The PDK used here is ASAP7 with modified .lib files: the timing, capacitance and power values were changed, while the .lef, .gds and wire RC files are unchanged. All results below are for the modified .lib, and differ from what the original PDK gives.

===== src/rtl/shortint_bit_serializer.sv =====
// shortint_bit_serializer
// Takes 16-bit shortint words over a valid/ready handshake and sends them
// out one bit per cycle. Each frame is the data bits followed by an optional
// even-parity bit. The downstream sink can stall the stream with ser_ready.
module shortint_bit_serializer #(
   parameter int WORD_W    = 16,   // in_word is a shortint, so this must stay 16
   parameter bit MSB_FIRST = 1'b1, // 1: bit 15 goes out first, 0: bit 0 goes out first
   parameter bit PARITY_EN = 1'b1  // 1: append one even-parity bit to each frame
) (
   input  logic       clk,
   input  logic       rst_n,
   input  shortint    in_word,
   input  logic       in_valid,
   output logic       in_ready,
   output logic       ser_data,
   output logic       ser_valid,
   output logic       ser_first,
   output logic       ser_last,
   input  logic       ser_ready,
   output logic       busy,
   output logic [7:0] frame_cnt
);

   localparam int               IDX_W    = $clog2(WORD_W);
   localparam logic [IDX_W-1:0] LAST_IDX = IDX_W'(WORD_W - 1);

   typedef enum logic [1:0] {
      S_IDLE   = 2'd0,
      S_DATA   = 2'd1,
      S_PARITY = 2'd2
   } state_t;

   state_t            state_q, state_d;
   logic [WORD_W-1:0] shift_q, shift_d;
   logic [IDX_W-1:0]  idx_q, idx_d;
   logic              par_q, par_d;
   logic [7:0]        frame_cnt_q, frame_cnt_d;
   // Set on the first edge after reset is released. It keeps in_ready low
   // while reset is held and for the gap before that first edge.
   logic              live_q, live_d;

   logic              out_bit;
   logic [WORD_W-1:0] shift_next;
   logic              in_fire;
   logic              ser_fire;

   // Data bit at the output end of the shift register, and the register after one shift.
   always_comb begin
      if (MSB_FIRST) begin
         out_bit    = shift_q[WORD_W-1];
         shift_next = {shift_q[WORD_W-2:0], 1'b0};
      end else begin
         out_bit    = shift_q[0];
         shift_next = {1'b0, shift_q[WORD_W-1:1]};
      end
   end

   // Output decode from the current state. All outputs are zero while idle or in reset.
   always_comb begin
      // NOTE: every output gets a default before the case statement. No path
      // through the block can then leave one unassigned and infer a latch.
      in_ready  = 1'b0;
      ser_valid = 1'b0;
      ser_data  = 1'b0;
      ser_first = 1'b0;
      ser_last  = 1'b0;
      busy      = 1'b0;
      unique case (state_q)
         S_IDLE: begin
            in_ready = live_q;
         end
         S_DATA: begin
            ser_valid = 1'b1;
            ser_data  = out_bit;
            ser_first = (idx_q == '0);
            ser_last  = !PARITY_EN && (idx_q == LAST_IDX);
            busy      = 1'b1;
         end
         S_PARITY: begin
            ser_valid = 1'b1;
            ser_data  = par_q;
            ser_last  = 1'b1;
            busy      = 1'b1;
         end
         default: begin
            in_ready = 1'b0;
         end
      endcase
   end

   assign in_fire   = in_valid & in_ready;
   assign ser_fire  = ser_valid & ser_ready;
   assign frame_cnt = frame_cnt_q;

   // Next-state logic: accept a word, step through the data bits, then the parity bit.
   always_comb begin
      state_d     = state_q;
      shift_d     = shift_q;
      idx_d       = idx_q;
      par_d       = par_q;
      frame_cnt_d = frame_cnt_q;
      live_d      = 1'b1;
      unique case (state_q)
         S_IDLE: begin
            if (in_fire) begin
               // The word is sent as raw two's complement bits. Its sign has no effect.
               shift_d = WORD_W'(in_word);
               idx_d   = '0;
               par_d   = 1'b0;
               state_d = S_DATA;
            end
         end
         S_DATA: begin
            if (ser_fire) begin
               // XOR of all data bits makes the 17-bit frame hold an even number of ones.
               par_d   = par_q ^ out_bit;
               shift_d = shift_next;
               idx_d   = idx_q + 1'b1;
               if (idx_q == LAST_IDX) begin
                  if (PARITY_EN) begin
                     state_d = S_PARITY;
                  end else begin
                     state_d     = S_IDLE;
                     frame_cnt_d = frame_cnt_q + 8'd1;
                  end
               end
            end
         end
         S_PARITY: begin
            if (ser_fire) begin
               state_d     = S_IDLE;
               frame_cnt_d = frame_cnt_q + 8'd1;
            end
         end
         default: begin
            state_d = S_IDLE;
         end
      endcase
   end

   // State registers. Asserting reset aborts any frame in progress and clears the frame count.
   always_ff @(posedge clk or negedge rst_n) begin
      if (!rst_n) begin
         state_q     <= S_IDLE;
         // NOTE: the shift register has an explicit reset, unlike a plain
         // datapath register. The serial output can then never show X.
         shift_q     <= '0;
         idx_q       <= '0;
         par_q       <= 1'b0;
         frame_cnt_q <= 8'd0;
         live_q      <= 1'b0;
      end else begin
         // NOTE: non-blocking assignments make every flop sample the values
         // from before the edge, regardless of statement order.
         state_q     <= state_d;
         shift_q     <= shift_d;
         idx_q       <= idx_d;
         par_q       <= par_d;
         frame_cnt_q <= frame_cnt_d;
         live_q      <= live_d;
      end
   end

endmodule


===== config.mk =====
export PLATFORM = asap7
export DESIGN_NAME = shortint_bit_serializer
export DESIGN_NICKNAME = d
export VERILOG_FILES = /design/src/rtl/shortint_bit_serializer.sv
export SDC_FILE = /design/constraint.sdc
export NUM_CORES = 1
export LEC_CHECK = 0
export ABC_CLOCK_PERIOD_IN_PS = 310
export BUFFER_PORTS_ARGS = -buffer_cell BUFx2_ASAP7_75t_R
export CORE_MARGIN = 1
export CORE_UTILIZATION = 30
export CORNER = TC
export CTS_BUF_LIST = BUFx8_ASAP7_75t_R
export DETAILED_ROUTE_END_ITERATION = 8
export GPL_TIMING_DRIVEN = 0
export SLEW_MARGIN = 20
export SYNTH_ARGS = -nofsm -noshare
export SYNTH_HDL_FRONTEND = slang
export SYNTH_SLANG_ARGS = --single-unit
export TC_NLDM_LIB_FILES = /design/modified/asap7sc7p5t_AO_RVT_TT_nldm_211120.lib /design/modified/asap7sc7p5t_INVBUF_RVT_TT_nldm_220122.lib /design/modified/asap7sc7p5t_OA_RVT_TT_nldm_211120.lib /design/modified/asap7sc7p5t_SIMPLE_RVT_TT_nldm_211120.lib /design/modified/asap7sc7p5t_SEQ_RVT_TT_nldm_220123.lib

===== constraint.sdc =====
# times in ps, capacitances in fF
create_clock -name clk -period 310 [get_ports clk]
set_input_delay 31 -clock clk [delete_from_list [all_inputs] [get_ports clk]]
set_output_delay 31 -clock clk [all_outputs]
set_load 0.5 [all_outputs]

===== asap7_excerpts/config.mk =====
# Excerpt of asap7/config.mk
# The design's config.mk overrides what is set with ?=.
export DONT_USE_CELLS          = *x1p*_ASAP7* *xp*_ASAP7*
export DONT_USE_CELLS          += SDF* ICG*
export IO_PLACER_H             ?= M4
export IO_PLACER_V             ?= M5
export PLACE_DENSITY ?= 0.60
export MIN_ROUTING_LAYER       ?= M2
export MIN_CLK_ROUTING_LAYER   ?= M4
export MAX_ROUTING_LAYER       ?= M7

===== asap7_excerpts/tech.lef =====
# Excerpt of asap7/lef/asap7_tech_1x_201209.lef
LAYER M2
  TYPE ROUTING ;
  DIRECTION HORIZONTAL ;
  WIDTH 0.018 ;
  PITCH 0.045 0.036 ;
END M2
LAYER M3
  TYPE ROUTING ;
  DIRECTION VERTICAL ;
  PITCH 0.036 ;
  WIDTH 0.018 ;
END M3
LAYER M4
  TYPE ROUTING ;
  DIRECTION HORIZONTAL ;
  PITCH 0.048 ;
  WIDTH 0.024 ;
END M4
LAYER M5
  TYPE ROUTING ;
  DIRECTION VERTICAL ;
  PITCH 0.048 ;
  WIDTH 0.024 ;
END M5
LAYER M6
  TYPE ROUTING ;
  DIRECTION HORIZONTAL ;
  PITCH 0.064 ;
  WIDTH 0.032 ;
END M6
LAYER M7
  TYPE ROUTING ;
  DIRECTION VERTICAL ;
  PITCH 0.064 ;
  WIDTH 0.032 ;
  TYPE ROUTING ;
  DIRECTION VERTICAL ;
END M7
# Excerpt of asap7/lef/asap7sc7p5t_28_R_1x_220121a.lef
SITE asap7sc7p5t
  CLASS CORE ;
  SIZE 0.054 BY 0.270 ;
END asap7sc7p5t

===== asap7_excerpts/setRC.tcl =====
# Excerpt of asap7/setRC.tcl
# Resistance in kohm and capacitance in fF, per um of wire. Final timing uses extracted values instead.
set_layer_rc -layer M2 -resistance 4.62311E-02 -capacitance 1.84542E-01
set_layer_rc -layer M3 -resistance 3.63251E-02 -capacitance 1.53955E-01
set_layer_rc -layer M4 -resistance 2.03083E-02 -capacitance 1.89434E-01
set_layer_rc -layer M5 -resistance 1.93005E-02 -capacitance 1.71593E-01
set_layer_rc -layer M6 -resistance 1.18619E-02 -capacitance 1.76146E-01
set_layer_rc -layer M7 -resistance 1.25311E-02 -capacitance 1.47030E-01
set_wire_rc -signal -resistance 3.23151E-02 -capacitance 1.73323E-01
set_wire_rc -clock -resistance 5.13971E-02 -capacitance 1.44549E-01

===== asap7_excerpts/modified/cells.lib =====
/* modified .lib: these are not the original PDK's values */
/* An excerpt, not the whole library; the values are the modified ones that the flow read. It holds,
   for a selection of cell families, the type with the most instances after synthesis of run 1. Some
   cells of the worst setup path after layout of run 1 are included. Delay tables are given for some
   arcs of that path, cut to the rows and columns near its slews and loads. The other tables are
   samples, cut to their first index points. Units and nominal conditions, the same in each file,
   are given once. Other cells, attributes and tables are omitted. */
/* /design/modified/asap7sc7p5t_AO_RVT_TT_nldm_211120.lib (modified) */
library (asap7sc7p5t_AO_RVT_TT_nldm_211120) {
  delay_model : table_lookup;
  capacitive_load_unit (1,ff);
  leakage_power_unit : "1pW";
  time_unit : "1ps";
  voltage_unit : "1V";
  nom_voltage : 0.7;
  lu_table_template (delay_template_7x7_x1) {
    variable_1 : input_net_transition;
    variable_2 : total_output_net_capacitance;
  }
  cell (AO21x1_ASAP7_75t_R) {
    area : 0.08748;
    leakage_power () {
      value : 174.72;
    }
    pin (Y) {
      direction : output;
      function : "(A1 * A2) + (B)";
      timing () {
        related_pin : "A1";
        timing_sense : positive_unate;
        timing_type : combinational;
        cell_rise (delay_template_7x7_x1) {
          index_1 ("5, 10");
          index_2 ("0.72, 1.44");
          values ( \
            "18.6796, 22.346", \
            "19.9208, 23.5854" \
          );
        }
      }
    }
    pin (A1) {
      direction : input;
      capacitance : 0.622748;
      rise_capacitance : 0.622748;
      fall_capacitance : 0.613176;
    }
    pin (A2) {
      direction : input;
      capacitance : 0.638422;
      rise_capacitance : 0.638422;
      fall_capacitance : 0.637963;
    }
    pin (B) {
      direction : input;
      capacitance : 0.639225;
      rise_capacitance : 0.632251;
      fall_capacitance : 0.639225;
    }
  }
}
/* /design/modified/asap7sc7p5t_INVBUF_RVT_TT_nldm_220122.lib (modified) */
library (asap7sc7p5t_INVBUF_RVT_TT_nldm_211120) {
  lu_table_template (delay_template_7x7_x1) {
    variable_1 : input_net_transition;
    variable_2 : total_output_net_capacitance;
  }
  cell (BUFx2_ASAP7_75t_R) {
    area : 0.0729;
    leakage_power () {
      value : 109.141;
    }
    pin (Y) {
      direction : output;
      function : "A";
    }
    pin (A) {
      direction : input;
      capacitance : 0.587707;
      rise_capacitance : 0.587707;
      fall_capacitance : 0.587653;
    }
  }
  cell (BUFx3_ASAP7_75t_R) {
    area : 0.08748;
    pin (Y) {
      direction : output;
      function : "A";
      timing () {
        related_pin : "A";
        timing_sense : positive_unate;
        timing_type : combinational;
        cell_rise (delay_template_7x7_x1) {
          index_1 ("20, 40");
          index_2 ("1.44, 2.88");
          values ( \
            "24.4792, 27.3247", \
            "30.7525, 33.6828" \
          );
        }
      }
    }
    pin (A) {
      direction : input;
      capacitance : 0.692549;
      rise_capacitance : 0.692549;
      fall_capacitance : 0.692523;
    }
  }
  cell (BUFx6f_ASAP7_75t_R) {
    area : 0.1458;
    pin (Y) {
      direction : output;
      function : "A";
      timing () {
        related_pin : "A";
        timing_sense : positive_unate;
        timing_type : combinational;
        cell_rise (delay_template_7x7_x1) {
          index_1 ("5, 10, 20");
          index_2 ("2.88, 5.76");
          values ( \
            "17.6267, 20.5325", \
            "19.7039, 22.6037", \
            "23.6706, 26.5586" \
          );
        }
      }
    }
    pin (A) {
      direction : input;
      capacitance : 1.32316;
      rise_capacitance : 1.32186;
      fall_capacitance : 1.32316;
    }
  }
  cell (INVx1_ASAP7_75t_R) {
    area : 0.04374;
    leakage_power () {
      value : 46.5545;
    }
    pin (Y) {
      direction : output;
      function : "!A";
    }
    pin (A) {
      direction : input;
      capacitance : 0.508341;
      rise_capacitance : 0.508341;
      fall_capacitance : 0.508111;
    }
  }
  cell (INVx4_ASAP7_75t_R) {
    area : 0.08748;
    pin (Y) {
      direction : output;
      function : "!A";
      timing () {
        related_pin : "A";
        timing_sense : negative_unate;
        timing_type : combinational;
        cell_rise (delay_template_7x7_x1) {
          index_1 ("40, 80, 160");
          index_2 ("2.88, 5.76, 11.52");
          values ( \
            "16.9094, 22.8333, 31.6723", \
            "22.7502, 30.8691, 43.2062", \
            "30.6754, 42.0301, 59.2017" \
          );
        }
      }
    }
    pin (A) {
      direction : input;
      capacitance : 1.91589;
      rise_capacitance : 1.9156;
      fall_capacitance : 1.91589;
    }
  }
}
/* /design/modified/asap7sc7p5t_OA_RVT_TT_nldm_211120.lib (modified) */
library (asap7sc7p5t_OA_RVT_TT_nldm_211120) {
  lu_table_template (delay_template_7x7_x1) {
    variable_1 : input_net_transition;
    variable_2 : total_output_net_capacitance;
  }
  power_lut_template (power_template_7x7_x1) {
    variable_1 : input_transition_time;
    variable_2 : total_output_net_capacitance;
  }
  cell (OA21x2_ASAP7_75t_R) {
    area : 0.10206;
    leakage_power () {
      value : 186.713;
    }
    pin (Y) {
      direction : output;
      function : "(A1 * B) + (A2 * B)";
      timing () {
        related_pin : "A1";
        timing_sense : positive_unate;
        timing_type : combinational;
        cell_rise (delay_template_7x7_x1) {
          index_1 ("5, 10, 20");
          index_2 ("1.44, 2.88, 5.76");
          values ( \
            "27.3454, 32.1265, 40.4249", \
            "29.3171, 34.095, 42.3831", \
            "33.6086, 38.314, 46.6167" \
          );
        }
      }
      internal_power () {
        related_pin : "B";
        when : "(!A1 * A2)";
        rise_power (power_template_7x7_x1) {
          index_1 ("5, 10");
          index_2 ("1.44, 2.88, 5.76");
          values ( \
            "0.217973, 0.228506, 0.239193", \
            "0.213326, 0.223542, 0.234502" \
          );
        }
      }
    }
    pin (A1) {
      direction : input;
      capacitance : 0.576871;
      rise_capacitance : 0.569031;
      fall_capacitance : 0.576871;
    }
    pin (A2) {
      direction : input;
      capacitance : 0.608287;
      rise_capacitance : 0.607281;
      fall_capacitance : 0.608287;
    }
    pin (B) {
      direction : input;
      capacitance : 0.59556;
      rise_capacitance : 0.59556;
      fall_capacitance : 0.587715;
    }
  }
}
/* /design/modified/asap7sc7p5t_SIMPLE_RVT_TT_nldm_211120.lib (modified) */
library (asap7sc7p5t_SIMPLE_RVT_TT_nldm_211120) {
  lu_table_template (delay_template_7x7_x1) {
    variable_1 : input_net_transition;
    variable_2 : total_output_net_capacitance;
  }
  power_lut_template (power_template_7x7_x1) {
    variable_1 : input_transition_time;
    variable_2 : total_output_net_capacitance;
  }
  cell (AND2x4_ASAP7_75t_R) {
    area : 0.1458;
    pin (Y) {
      direction : output;
      function : "(A * B)";
      timing () {
        related_pin : "B";
        timing_sense : positive_unate;
        timing_type : combinational;
        cell_rise (delay_template_7x7_x1) {
          index_1 ("5, 10");
          index_2 ("2.88, 5.76");
          values ( \
            "25.3988, 30.2848", \
            "27.4433, 32.3124" \
          );
        }
      }
    }
    pin (A) {
      direction : input;
      capacitance : 1.09442;
      rise_capacitance : 1.09442;
      fall_capacitance : 1.07015;
    }
    pin (B) {
      direction : input;
      capacitance : 1.05547;
      rise_capacitance : 1.05443;
      fall_capacitance : 1.05547;
    }
  }
  cell (AND3x1_ASAP7_75t_R) {
    area : 0.08748;
    leakage_power () {
      value : 67.5092;
    }
    pin (Y) {
      direction : output;
      function : "(A * B * C)";
    }
    pin (A) {
      direction : input;
      capacitance : 0.631038;
      rise_capacitance : 0.630339;
      fall_capacitance : 0.631038;
    }
    pin (B) {
      direction : input;
      capacitance : 0.591726;
      rise_capacitance : 0.591726;
      fall_capacitance : 0.578978;
    }
    pin (C) {
      direction : input;
      capacitance : 0.59095;
      rise_capacitance : 0.59095;
      fall_capacitance : 0.577026;
    }
  }
  cell (AND5x2_ASAP7_75t_R) {
    area : 0.2916;
    pin (Y) {
      direction : output;
      function : "(A * B * C * D * E)";
      timing () {
        related_pin : "E";
        timing_sense : positive_unate;
        timing_type : combinational;
        cell_rise (delay_template_7x7_x1) {
          index_1 ("10, 20");
          index_2 ("5.76, 11.52");
          values ( \
            "69.1113, 86.9608", \
            "71.684, 89.5348" \
          );
        }
      }
    }
    pin (A) {
      direction : input;
      capacitance : 1.06723;
      rise_capacitance : 1.06097;
      fall_capacitance : 1.06723;
    }
    pin (B) {
      direction : input;
      capacitance : 1.0154;
      rise_capacitance : 1.0154;
      fall_capacitance : 0.978869;
    }
    pin (C) {
      direction : input;
      capacitance : 1.04627;
      rise_capacitance : 1.04627;
      fall_capacitance : 1.00903;
    }
    pin (D) {
      direction : input;
      capacitance : 1.01395;
      rise_capacitance : 1.01395;
      fall_capacitance : 0.970148;
    }
    pin (E) {
      direction : input;
      capacitance : 1.00038;
      rise_capacitance : 1.00038;
      fall_capacitance : 0.95829;
    }
  }
  cell (NAND2x1_ASAP7_75t_R) {
    area : 0.08748;
    leakage_power () {
      value : 99.4467;
    }
    pin (Y) {
      direction : output;
      function : "(!A) + (!B)";
      timing () {
        related_pin : "A";
        timing_sense : negative_unate;
        timing_type : combinational;
        cell_rise (delay_template_7x7_x1) {
          index_1 ("5, 10");
          index_2 ("0.72, 1.44, 2.88");
          values ( \
            "11.2073, 14.4086, 20.6526", \
            "13.0599, 16.3663, 22.5895" \
          );
        }
      }
    }
    pin (A) {
      direction : input;
      capacitance : 1.00008;
      rise_capacitance : 1.00008;
      fall_capacitance : 0.963511;
    }
    pin (B) {
      direction : input;
      capacitance : 1.00023;
      rise_capacitance : 0.998731;
      fall_capacitance : 1.00023;
    }
  }
  cell (NOR2x1_ASAP7_75t_R) {
    area : 0.08748;
    leakage_power () {
      value : 88.6278;
    }
    pin (Y) {
      direction : output;
      function : "(!A * !B)";
      timing () {
        related_pin : "A";
        timing_sense : negative_unate;
        timing_type : combinational;
        cell_rise (delay_template_7x7_x1) {
          index_1 ("5, 10");
          index_2 ("0.72, 1.44, 2.88");
          values ( \
            "9.02126, 11.7484, 17.1208", \
            "10.4828, 13.2314, 18.6318" \
          );
        }
      }
    }
    pin (A) {
      direction : input;
      capacitance : 0.821115;
      rise_capacitance : 0.790269;
      fall_capacitance : 0.821115;
    }
    pin (B) {
      direction : input;
      capacitance : 0.834088;
      rise_capacitance : 0.834088;
      fall_capacitance : 0.832062;
    }
  }
  cell (OR3x1_ASAP7_75t_R) {
    area : 0.08748;
    leakage_power () {
      value : 80.0171;
    }
    pin (Y) {
      direction : output;
      function : "(A) + (B) + (C)";
      timing () {
        related_pin : "A";
        timing_sense : positive_unate;
        timing_type : combinational;
        cell_rise (delay_template_7x7_x1) {
          index_1 ("5, 10, 20");
          index_2 ("0.72, 1.44, 2.88");
          values ( \
            "12.3734, 15.2195, 20.6281", \
            "13.9318, 16.7725, 22.1896", \
            "16.6055, 19.4531, 24.8762" \
          );
        }
      }
      internal_power () {
        related_pin : "C";
        rise_power (power_template_7x7_x1) {
          index_1 ("5, 10");
          index_2 ("0.72, 1.44, 2.88");
          values ( \
            "0.114952, 0.119762, 0.123911", \
            "0.110714, 0.115434, 0.120336" \
          );
        }
      }
    }
    pin (A) {
      direction : input;
      capacitance : 0.485037;
      rise_capacitance : 0.485037;
      fall_capacitance : 0.483318;
    }
    pin (B) {
      direction : input;
      capacitance : 0.453511;
      rise_capacitance : 0.444229;
      fall_capacitance : 0.453511;
    }
    pin (C) {
      direction : input;
      capacitance : 0.453745;
      rise_capacitance : 0.443598;
      fall_capacitance : 0.453745;
    }
  }
  cell (TIEHIx1_ASAP7_75t_R) {
    area : 0.04374;
    leakage_power () {
      value : 1.06097;
    }
    pin (H) {
      direction : output;
      function : "1";
    }
  }
  cell (XNOR2x2_ASAP7_75t_R) {
    area : 0.16038;
    leakage_power () {
      value : 186.864;
    }
    pin (Y) {
      direction : output;
      function : "(A * B) + (!A * !B)";
      timing () {
        related_pin : "A";
        timing_sense : positive_unate;
        timing_type : combinational;
        when : "B";
        cell_rise (delay_template_7x7_x1) {
          index_1 ("5, 10");
          index_2 ("1.44, 2.88");
          values ( \
            "31.2817, 36.561", \
            "32.9311, 38.2096" \
          );
        }
      }
    }
    pin (A) {
      direction : input;
      capacitance : 0.739218;
      rise_capacitance : 0.735979;
      fall_capacitance : 0.739218;
    }
    pin (B) {
      direction : input;
      capacitance : 0.714664;
      rise_capacitance : 0.714664;
      fall_capacitance : 0.635185;
    }
  }
}
/* /design/modified/asap7sc7p5t_SEQ_RVT_TT_nldm_220123.lib (modified) */
library (asap7sc7p5t_SEQ_RVT_TT_nldm_220123) {
  lu_table_template (delay_template_7x7) {
    variable_1 : input_net_transition;
    variable_2 : total_output_net_capacitance;
  }
  power_lut_template (passive_power_template_7x1) {
    variable_1 : input_transition_time;
  }
  cell (DFFASRHQNx1_ASAP7_75t_R) {
    area : 0.37908;
    leakage_power () {
      value : 219.302;
    }
    pin (QN) {
      direction : output;
      function : "IQN";
      timing () {
        related_pin : "CLK";
        timing_sense : non_unate;
        timing_type : rising_edge;
        cell_fall (delay_template_7x7) {
          index_1 ("10, 20, 40");
          index_2 ("1.44, 2.88");
          values ( \
            "71.8295, 82.7345", \
            "75.8603, 86.7674", \
            "82.6583, 93.5687" \
          );
        }
      }
    }
    pin (CLK) {
      direction : input;
      capacitance : 0.453641;
      rise_capacitance : 0.453641;
      fall_capacitance : 0.451874;
      internal_power () {
        when : "(!D * !RESETN * !SETN * !QN)";
        rise_power (passive_power_template_7x1) {
          index_1 ("5, 10");
          values ( \
            "0.395181, 0.39088" \
          );
        }
      }
    }
    pin (D) {
      direction : input;
      capacitance : 0.550445;
      rise_capacitance : 0.550445;
      fall_capacitance : 0.54758;
    }
    pin (RESETN) {
      direction : input;
      capacitance : 0.724994;
      rise_capacitance : 0.724994;
      fall_capacitance : 0.722578;
    }
    pin (SETN) {
      direction : input;
      capacitance : 1.05786;
      rise_capacitance : 1.0557;
      fall_capacitance : 1.05786;
    }
    ff (IQN,IQNN) {
      clear : "!SETN";
      clocked_on : "CLK";
      next_state : "!D";
      preset : "!RESETN";
    }
  }
}

Results with the modified .lib:
# Cells and area after synthesis of run 1, for the excerpt's cell types

Cells by type:

| cell type                     | count | area of all instances (um2) |
|---|---|---|
| DFFASRHQNx1                   | 32    | 12.131 |
| INVx1                         | 32    | 1.400 |
| OR3x1                         | 21    | 1.837 |
| AND3x1                        | 17    | 1.487 |
| AO21x1                        | 17    | 1.487 |
| OA21x2                        | 15    | 1.531 |
| XNOR2x2                       | 7     | 1.123 |
| BUFx2                         | 6     | 0.437 |
| NAND2x1                       | 5     | 0.437 |
| BUFx3                         | 4     | 0.350 |
| NOR2x1                        | 3     | 0.262 |
| BUFx6f                        | 1     | 0.146 |
| INVx4                         | 1     | 0.087 |
| TIEHIx1                       | 1     | 0.044 |
| types not in the excerpt (15) | 24    | 2.916 |
| total                         | 186   | 25.675 |

# Worst setup path after layout of run 1, arc by arc

Loads are pin plus wire capacitance. Wire resistance can move a delay away from a plain table lookup.

Kind: register to output
Clock arrival at the launching flip-flop: 56.5 ps

Arcs:

| cell type   | pins      | edge in and out | wire delay to the input (ps) | input slew (ps) | fanout | load capacitance (fF) | arc delay (ps) |
|---|---|---|---|---|---|---|---|
| DFFASRHQNx1 | CLK -> QN | rise -> fall    | 0.0                          | 16.1            | 2      | 2.81                  | 84.6 |
| INVx4       | A -> Y    | fall -> rise    | 0.2                          | 45.5            | 2      | 2.63                  | 17.1 |
| BUFx6f      | A -> Y    | rise -> rise    | 0.4                          | 19.3            | 2      | 2.27                  | 22.7 |
| AND2x4      | B -> Y    | rise -> rise    | 0.2                          | 9.4             | 2      | 2.00                  | 25.7 |
| AND5x2      | E -> Y    | rise -> rise    | 0.1                          | 13.1            | 1      | 1.52                  | 56.7 |
| BUFx3       | A -> Y    | rise -> rise    | 0.3                          | 24.3            | 1      | 0.68                  | 24.3 |

Data arrival time: 289.0 ps
Required time: 279.0 ps
Path slack: -10.0 ps

Results with the modified .lib:
==> results.cfg, run 1 <==
[status]
outcome = finished with violations
failed_checks = negative setup slack

[synthesis]
netlist_instances = 186
syn_avg_cell_area_sq_um = 0.138
synth.distinct_cells = 29
synth_seq_cells = 32
synth_seq_area_share_pct = 47.2
synthSimpleGateAreaFrac_pct = 21.1
ys.flop_type = DFFASRHQNx1
synthArstFlopShare_pct = 100
synthXorXnorAreaFrac_pct = 5.74
synth-adder-area-share_pct = 0
yosys_warnings = 1
syn_area_sq_um = 25.7
synth_compound_area_share_pct = 16.1
synth_area_leaders = DFFASRHQNx1, OR3x1, OA21x2
synth_comb_area_leader = simple AND/OR/NAND/NOR gates
synthTopCellsByCount = DFFASRHQNx1, INVx1, OR3x1
synth_top_area_cell = DFFASRHQNx1
synth_top_area_share_pct = 47.2

[worst_setup_path]
crit_path_cell_trace = INVx4 > BUFx6f > AND2x4 > AND5x2 > BUFx3
cp_data_arrival_time_ps = 289
path_class = register to output pin
endpoint_kind = output pin
r2r_start = state_q[0]
start_kind = register
worst_r2r_path_depth = 7
critPathLaunch = state_q[0]
crit_end = ser_first
critPathRequiredTime_ps = 279
crit_path_max_incr_delay_ps = 85
r2r_end = idx_q[1]
path_max_fanout = 2
r2r_slack_ps = 3
cp_slowest_cell = DFFASRHQNx1

[sta]
period_share_pct = 103
finClkSkew_ps = 2.01
hold_violations = 0
setup_ws_ps = -9.97
drv_slew = 0
max_freq_mhz = 3130
tightest_slew_ps = 170
min_period_ps = 320
rsz0062_at_grt = true
slew_headroom_pct = 46.9
setup_viol = 2

[grt]
grt_max_degree = 33
grt_pass1_wl_microns = 844
grt_use_total_pct = 5.33
grt_pass1_vias = 1850
overflow = 0

[clock_network]
cts_buffer_depth = 2
clkSinkCount = 32
cts_tree = done
clock_latency_ps = 57
clkTransAtPathRegs_ps = 16
clockRootBuffer = BUFx8
htree_levels = 2
cts-buffers-inserted = 5

[power_and_ir_drop]
p_switching_mw = 0.198
power_density_mw_per_mm2 = 22200
power_mw = 0.761
p_comb_share_pct = 46.9
seq_power_share_pct = 37.0
swShare_pct = 26.0
p_int_mw = 0.563
power.share.clock_pct = 16.0
peakVddDrop_uv = 4250
p_leak_nw = 21.6

[place]
dpl.hpwl_microns = 356
placed_cell_area_sq_um = 31.4
gp_congestion = 0.515
port_buffers = 33

[floorplanning]
fp-row-count = 33
die_area_sq_um = 127
boundaryPins = 34
die_h_microns = 11.3
coreArea_sq_um = 81.8
die_w_microns = 11.3
start_util_pct = 31.4

[route]
ant_nets = 0
wirelength_m2_microns = 219
drt_iter0_drc = 51
totalWireLength_microns = 531
drcViolationCount = 0
drtPass1Iterations = 2
dr_total_vias = 1947
wl_m3_microns = 238
wl_m4_microns = 49
wl_per_cell_microns = 1.58
post_drt_via_cell_ratio = 5.79

[flow_run]
drv_cap = 0

[finish]
final_nets = 289
drive_above_1_share_pct = 35.6
fin_area_sq_um = 34.4
area_growth_pct = 33.8
diodes = 0

[worst_hold_path]
hold_path_class = input port to register
-- metrics by stage --
| step | util, % | hold WS [ps] | std cells | setup WS, ps | setup TNS [ps] |
|---|---|---|---|---|---|
| after global placement | 38.4 | 62.0 | 317 | -26.1 | -26.1 |
| after global routing | 42.0 | 4.29 | 336 | -16.8 | -35.8 |
| after CTS | 41.7 | 0.658 | 334 | -9.83 | -18.5 |
| final | 42.0 | 5.11 | 336 | -9.97 | -17.3 |
| after floorplan | - | 5.60 | 218 | 24.2 | 0 |
| after detailed placement | 38.4 | 62.3 | 317 | -25.5 | -32.8 |
-- placed cells by master, fill, tap and decap left out, types with 7 or more instances in the layout --
cell type,netlist,routed
OR3x1,21,21
AND3x1,17,16
INVx1,32,34
XNOR2x2,7,7
BUFx6f,1,8
AO21x1,17,17
DFFASRHQNx1,32,32
TIEHIx1,1,33
OA21x2,15,15
BUFx3,4,10
BUFx2,6,37
-- power groups by stage --
stage	Clock (mW)	Sequential [mW]	Combinational (mW)
after global routing	0.128	0.284	0.374
after global placement	0	0.287	0.314
after CTS	0.123	0.282	0.352
final	0.122	0.282	0.357
after floorplan	0	0.284	0.274
after detailed placement	0	0.288	0.315
-- registers in the layout, indices dropped and copies added, names as in the netlist --
name       flops
frame_cnt      8
idx_q          4
live_q         1
par_q          1
shift_q       16
state_q        2
-- worst min path at each step --
stage | slack [ps] | end | cells past startpoint | start
2_1_floorplan | 6 | frame_cnt[0] | 0 | rst_n
3_3_place_gp | 62 | shift_q[0] | 2 | in_word[0]
3_5_place_dp | 62 | shift_q[0] | 2 | in_word[0]
4_1_cts | 0.7 | frame_cnt[4] | 1 | rst_n
5_1_grt | 4 | shift_q[0] | 2 | in_valid
6_report | 5 | shift_q[0] | 2 | in_valid
-- final cells by class --
cell class                 count  area, sq um
buffer                        11         1.25
clock buffer                   6         1.05
clock inverter                 2       0.0875
fill                         444         47.4
inverter                      34         1.55
multi-input combinational    108         11.4
sequential                    32         12.1
tap                           66         1.92
tie                           33         1.44
timing repair buffer          44         3.48
-- cell families after synthesis --
| group | after synthesis |
|---|---|
| buffers and inverters | 45 |
| XOR/XNOR | 9 |
| other | 1 |
| AO/OA/AOI/OAI | 40 |
| AND/OR/NAND/NOR | 59 |
| flip-flops | 32 |
-- per-layer routing --
metal	global-route usage (%)	vias to the layer above	share of wire [%]
M3	9.66	88	45
M2	12.2	1088	41
M4	2.39	21	9.2
M6	0	0	0
M1	-	750	-
M7	0	-	0
M5	2.01	0	4.5
-- what timing repair did --
action                                 in CTS  in global routing
pin swaps                                   2                  1
setup endpoints to repair                  16                 11
setup buffers                               8                  0
cloned                                      0                  1
endpoints found under the hold margin       1                  1
hold buffers                                1                  1
gates resized for setup                    15                  5
-- critical path: cells and delay by family (launching register included) --
kind                   cells  cell delay [ps]
DFF                        1               85
and+or+nand+nor            2               82
buffers and inverters      3               64
Power figures use the tool's default switching activity.
==> inputs of run 2 (changes only) <==
--- a/config.mk
+++ b/config.mk
@@ -10,9 +10,11 @@
 export CORE_MARGIN = 1
 export CORE_UTILIZATION = 30
 export CORNER = TC
-export CTS_BUF_LIST = BUFx8_ASAP7_75t_R
+export CTS_BUF_LIST = BUFx4_ASAP7_75t_R BUFx8_ASAP7_75t_R
+export CTS_CLUSTER_SIZE = 28
 export DETAILED_ROUTE_END_ITERATION = 8
 export GPL_TIMING_DRIVEN = 0
+export SKIP_CTS_REPAIR_TIMING = 1
 export SLEW_MARGIN = 20
 export SYNTH_ARGS = -nofsm -noshare
 export SYNTH_HDL_FRONTEND = slang
Results with the modified .lib:
==> results.cfg, run 2 (same netlist as run 1, synthesis figures left out) <==
[status]
outcome = finished with violations
failed_checks = negative setup slack

[sta]
slew_headroom_pct = 47.8
max_freq_mhz = 2850
setup_viol = 4
drv_slew = 0
rsz0062_at_grt = true
period_share_pct = 113
tightest_slew_ps = 167
setup_ws_ps = -41.3
finClkSkew_ps = 3.67
hold_violations = 0
min_period_ps = 351

[worst_setup_path]
path_max_fanout = 4
critPathRequiredTime_ps = 279
cp_data_arrival_time_ps = 320
cp_slowest_cell = DFFASRHQNx1
crit_path_cell_trace = INVx4 > BUFx6f > AND2x4 > AND5x2 > BUFx3
worst_r2r_path_depth = 6
crit_path_max_incr_delay_ps = 97
r2r_start = state_q[0]
r2r_end = idx_q[1]
endpoint_kind = output pin
r2r_slack_ps = 6
start_kind = register
path_class = register to output pin

[place]
port_buffers = 33
dpl.hpwl_microns = 356
placed_cell_area_sq_um = 31.4
gp_congestion = 0.515
dp.cells = 317

[grt]
grt_pass1_wl_microns = 815
overflow = 0
grt_use_total_pct = 5.09
grt_pass1_vias = 1826
grt_max_degree = 33

[route]
drt_iter0_drc = 54
wl_m4_microns = 53
post_drt_via_cell_ratio = 5.76
wl_m3_microns = 246
dr_total_vias = 1974
ant_nets = 0
drtPass1Iterations = 4
wirelength_m2_microns = 214
totalWireLength_microns = 539
drcViolationCount = 0
wl_per_cell_microns = 1.57

[finish]
final_cells = 343
final_util_pct = 42.1
area_growth_pct = 34.1
diodes = 0
drive_above_1_share_pct = 36.5
final_common_cell = BUFx2
final_nets = 296
regMostFlops = shift_q
fin_area_sq_um = 34.4
layout_common_cells = BUFx2, INVx1, TIEHIx1
largest_reg_flops = 16
fill_cells = 456

[floorplanning]
coreArea_sq_um = 81.8
die_h_microns = 11.3
start_util_pct = 31.4
fp-row-count = 33
die_area_sq_um = 127
boundaryPins = 34
die_w_microns = 11.3

[power_and_ir_drop]
peakVddDrop_uv = 4010
p_leak_nw = 21.6
power_density_mw_per_mm2 = 21300
power_mw = 0.734

[flow_run]
drv_cap = 0

[clock_network]
clock_latency_ps = 67
clkSinkCount = 32
clkTransAtPathRegs_ps = 23
cts-buffers-inserted = 5
cts_tree = done
htree_levels = 2
clockRootBuffer = BUFx4
cts_buffer_depth = 2

[worst_hold_path]
hold_path_class = input port to async pin
-- run 2: per-layer routing --
layer / track usage (%) / part of all wire (%) / up-vias
M7: 0 / 0 / -
M2: 11.5 / 40 / 1093
M5: 2.11 / 4.6 / 0
M3: 9.42 / 46 / 91
M6: 0 / 0 / 0
M1: - / - / 765
M4: 2.00 / 9.8 / 25
-- run 2: cell type report --
type | count | area, sq um | area share [%]
tie cells | 33 | 1.44 | 4.19
inverters | 34 | 1.55 | 4.49
clock buffers | 6 | 0.685 | 1.99
clock inverters | 2 | 0.0875 | 0.254
multi-input cells | 109 | 11.5 | 33.4
well taps | 66 | 1.92 | 5.59
repair buffers | 50 | 3.86 | 11.2
plain buffers | 11 | 1.24 | 3.60
flip-flops and latches | 32 | 12.1 | 35.2
-- run 2: how the worst max path moves through the flow --
stage,to,start,depth (start not counted)
after floorplan,shift_q[8],state_q[0],5
after global placement,ser_first,state_q[0],5
after detailed placement,ser_first,state_q[0],5
after CTS,ser_first,state_q[0],5
after global routing,ser_first,state_q[0],5
final,ser_first,state_q[0],5
-- run 2: metrics by stage --
stage	TNS, ps	hold slack, ps	setup slack [ps]
floorplan	0	5.60	24.2
global placement	-26.1	62.0	-26.1
detailed placement	-32.8	62.3	-25.5
CTS	-345	-14.1	-102
global route	-158	6.75	-48.9
finish	-120	3.04	-41.3
-- run 2: power breakdown --
group	internal [mW]	switching, mW
Combinational	0.231	0.131
Sequential	0.256	0.0254
Clock	0.0486	0.0408
-- run 2: worst max-delay path, delay by kind of cell, from the launching register on --
family        cells  cell delay (ps)
flops             1               97
simple gates      2               83
buf+inv           3               73
==> inputs of run 3 (changes only) <==
--- a/config.mk
+++ b/config.mk
@@ -14,6 +14,7 @@
 export CTS_CLUSTER_SIZE = 28
 export DETAILED_ROUTE_END_ITERATION = 8
 export GPL_TIMING_DRIVEN = 0
+export PLACE_DENSITY = 0.59
 export SKIP_CTS_REPAIR_TIMING = 1
 export SLEW_MARGIN = 20
 export SYNTH_ARGS = -nofsm -noshare
Results with the modified .lib:
==> results.cfg, run 3 (same netlist as run 1, synthesis figures left out) <==
[finish]
final_nets = 292
fin_area_sq_um = 34.1
drive_above_1_share_pct = 36.6
layout_common_cells = BUFx2, TIEHIx1, INVx1, DFFASRHQNx1, OR3x1
regMostFlops = shift_q
multi_input_area_sq_um = 11.3
largest_reg_flops = 16
fill_cells = 449
final_cells = 339
final_common_cell = BUFx2
diodes = 0
area_growth_pct = 33.0
seq_area_sq_um = 12.1

[sta]
max_freq_mhz = 2700
period_share_pct = 119
setup_ws_ps = -60.3
min_period_ps = 370
rsz0062_at_grt = true
finClkSkew_ps = 3.60
whs_ps = 2.71
drv_slew = 0
tightest_slew_ps = 171
hold_violations = 0
slew_headroom_pct = 46.7
setup_viol = 25

[route]
drcViolationCount = 0
post_drt_via_cell_ratio = 5.76
drt_iter0_drc = 41
wl_per_cell_microns = 1.54
ant_nets = 0
totalWireLength_microns = 522
dr_total_vias = 1953
drtPass1Iterations = 2

[worst_setup_path]
critPathRequiredTime_ps = 279
start_kind = register
path_max_fanout = 6
path_class = register to output pin
cp_data_arrival_time_ps = 339
endpoint_kind = output pin

[clock_network]
htree_levels = 2
clkTransAtPathRegs_ps = 25
clock_latency_ps = 67
cts_tree = done
cts_buffer_depth = 2
clkSinkCount = 32
cts-buffers-inserted = 5
clockRootBuffer = BUFx4

[place]
gp_congestion = 0.500
port_buffers = 33
dpl.hpwl_microns = 359
placed_cell_area_sq_um = 31.4
dp.cells = 317

[status]
outcome = finished with violations
failed_checks = negative setup slack

[power_and_ir_drop]
peakVddDrop_uv = 3670
p_leak_nw = 21.3
power_density_mw_per_mm2 = 21600

[grt]
grt_max_degree = 33
overflow = 0
grt_pass1_vias = 1810
grt_pass1_wl_microns = 828
grt_use_total_pct = 5.24

[floorplanning]
die_w_microns = 11.3
fp-row-count = 33
die_area_sq_um = 127
start_util_pct = 31.4
boundaryPins = 34
coreArea_sq_um = 81.8
die_h_microns = 11.3

[flow_run]
drv_cap = 0

[worst_hold_path]
hold_path_class = input port to async pin
## run 3: path summary, 6_finish.rpt
check,startpoint,cells after the start,to,slack [ps]
setup / recovery,state_q[0],5,ser_first,-60
min in group clk,in_word[0],3,shift_q[0],8
hold / removal,rst_n,2,frame_cnt[5],3
max in group asynchronous,rst_n,2,shift_q[13],267
hold reg to reg,frame_cnt[7],2,frame_cnt[7],78
setup reg to reg,state_q[0],6,idx_q[1],-11
## run 3: metal layers
layer  GRT usage [%]  vias up  routed length [microns]
M2              11.6     1062                      206
M7                 0        -                        0
M4              2.36       22                       52
M5              1.94        0                       22
M6                 0        0                        0
M1                 -      757                        -
M3              9.89      112                      240
## run 3: cell type report
cell class | count | area share (%)
buffer | 11 | 3.71
clock buffer | 6 | 2.01
clock inverter | 2 | 0.427
inverter | 34 | 4.53
multi-input combinational | 108 | 33.1
sequential | 32 | 35.5
tap | 66 | 5.64
tie | 33 | 4.23
timing repair buffer | 47 | 10.8
## run 3: through the flow
step	setup slack (ps)	power, mW	TNS (ps)	util (%)
global placement	-27.2	0.601	-33.0	38.4
CTS	-104	0.693	-358	39.4
global route	-68.6	0.761	-479	41.7
floorplan	24.2	0.557	0	-
detailed placement	-26.4	0.602	-37.0	38.4
finish	-60.3	0.738	-315	41.7
## run 3: critical path: stages (launching register included)
cell,delay (ps)
DFFASRHQNx1,105
INVx4,30
BUFx6f,28
AND2x4,27
AND5x2,56
BUFx3,24
## run 3: report_power, final
| group | leakage, nW | total (mW) | switching [mW] | internal, mW |
|---|---|---|---|---|
| Clock | 0.808 | 0.0931 | 0.0428 | 0.0502 |
| Sequential | 4.40 | 0.283 | 0.0265 | 0.256 |
| Combinational | 16.1 | 0.362 | 0.129 | 0.233 |
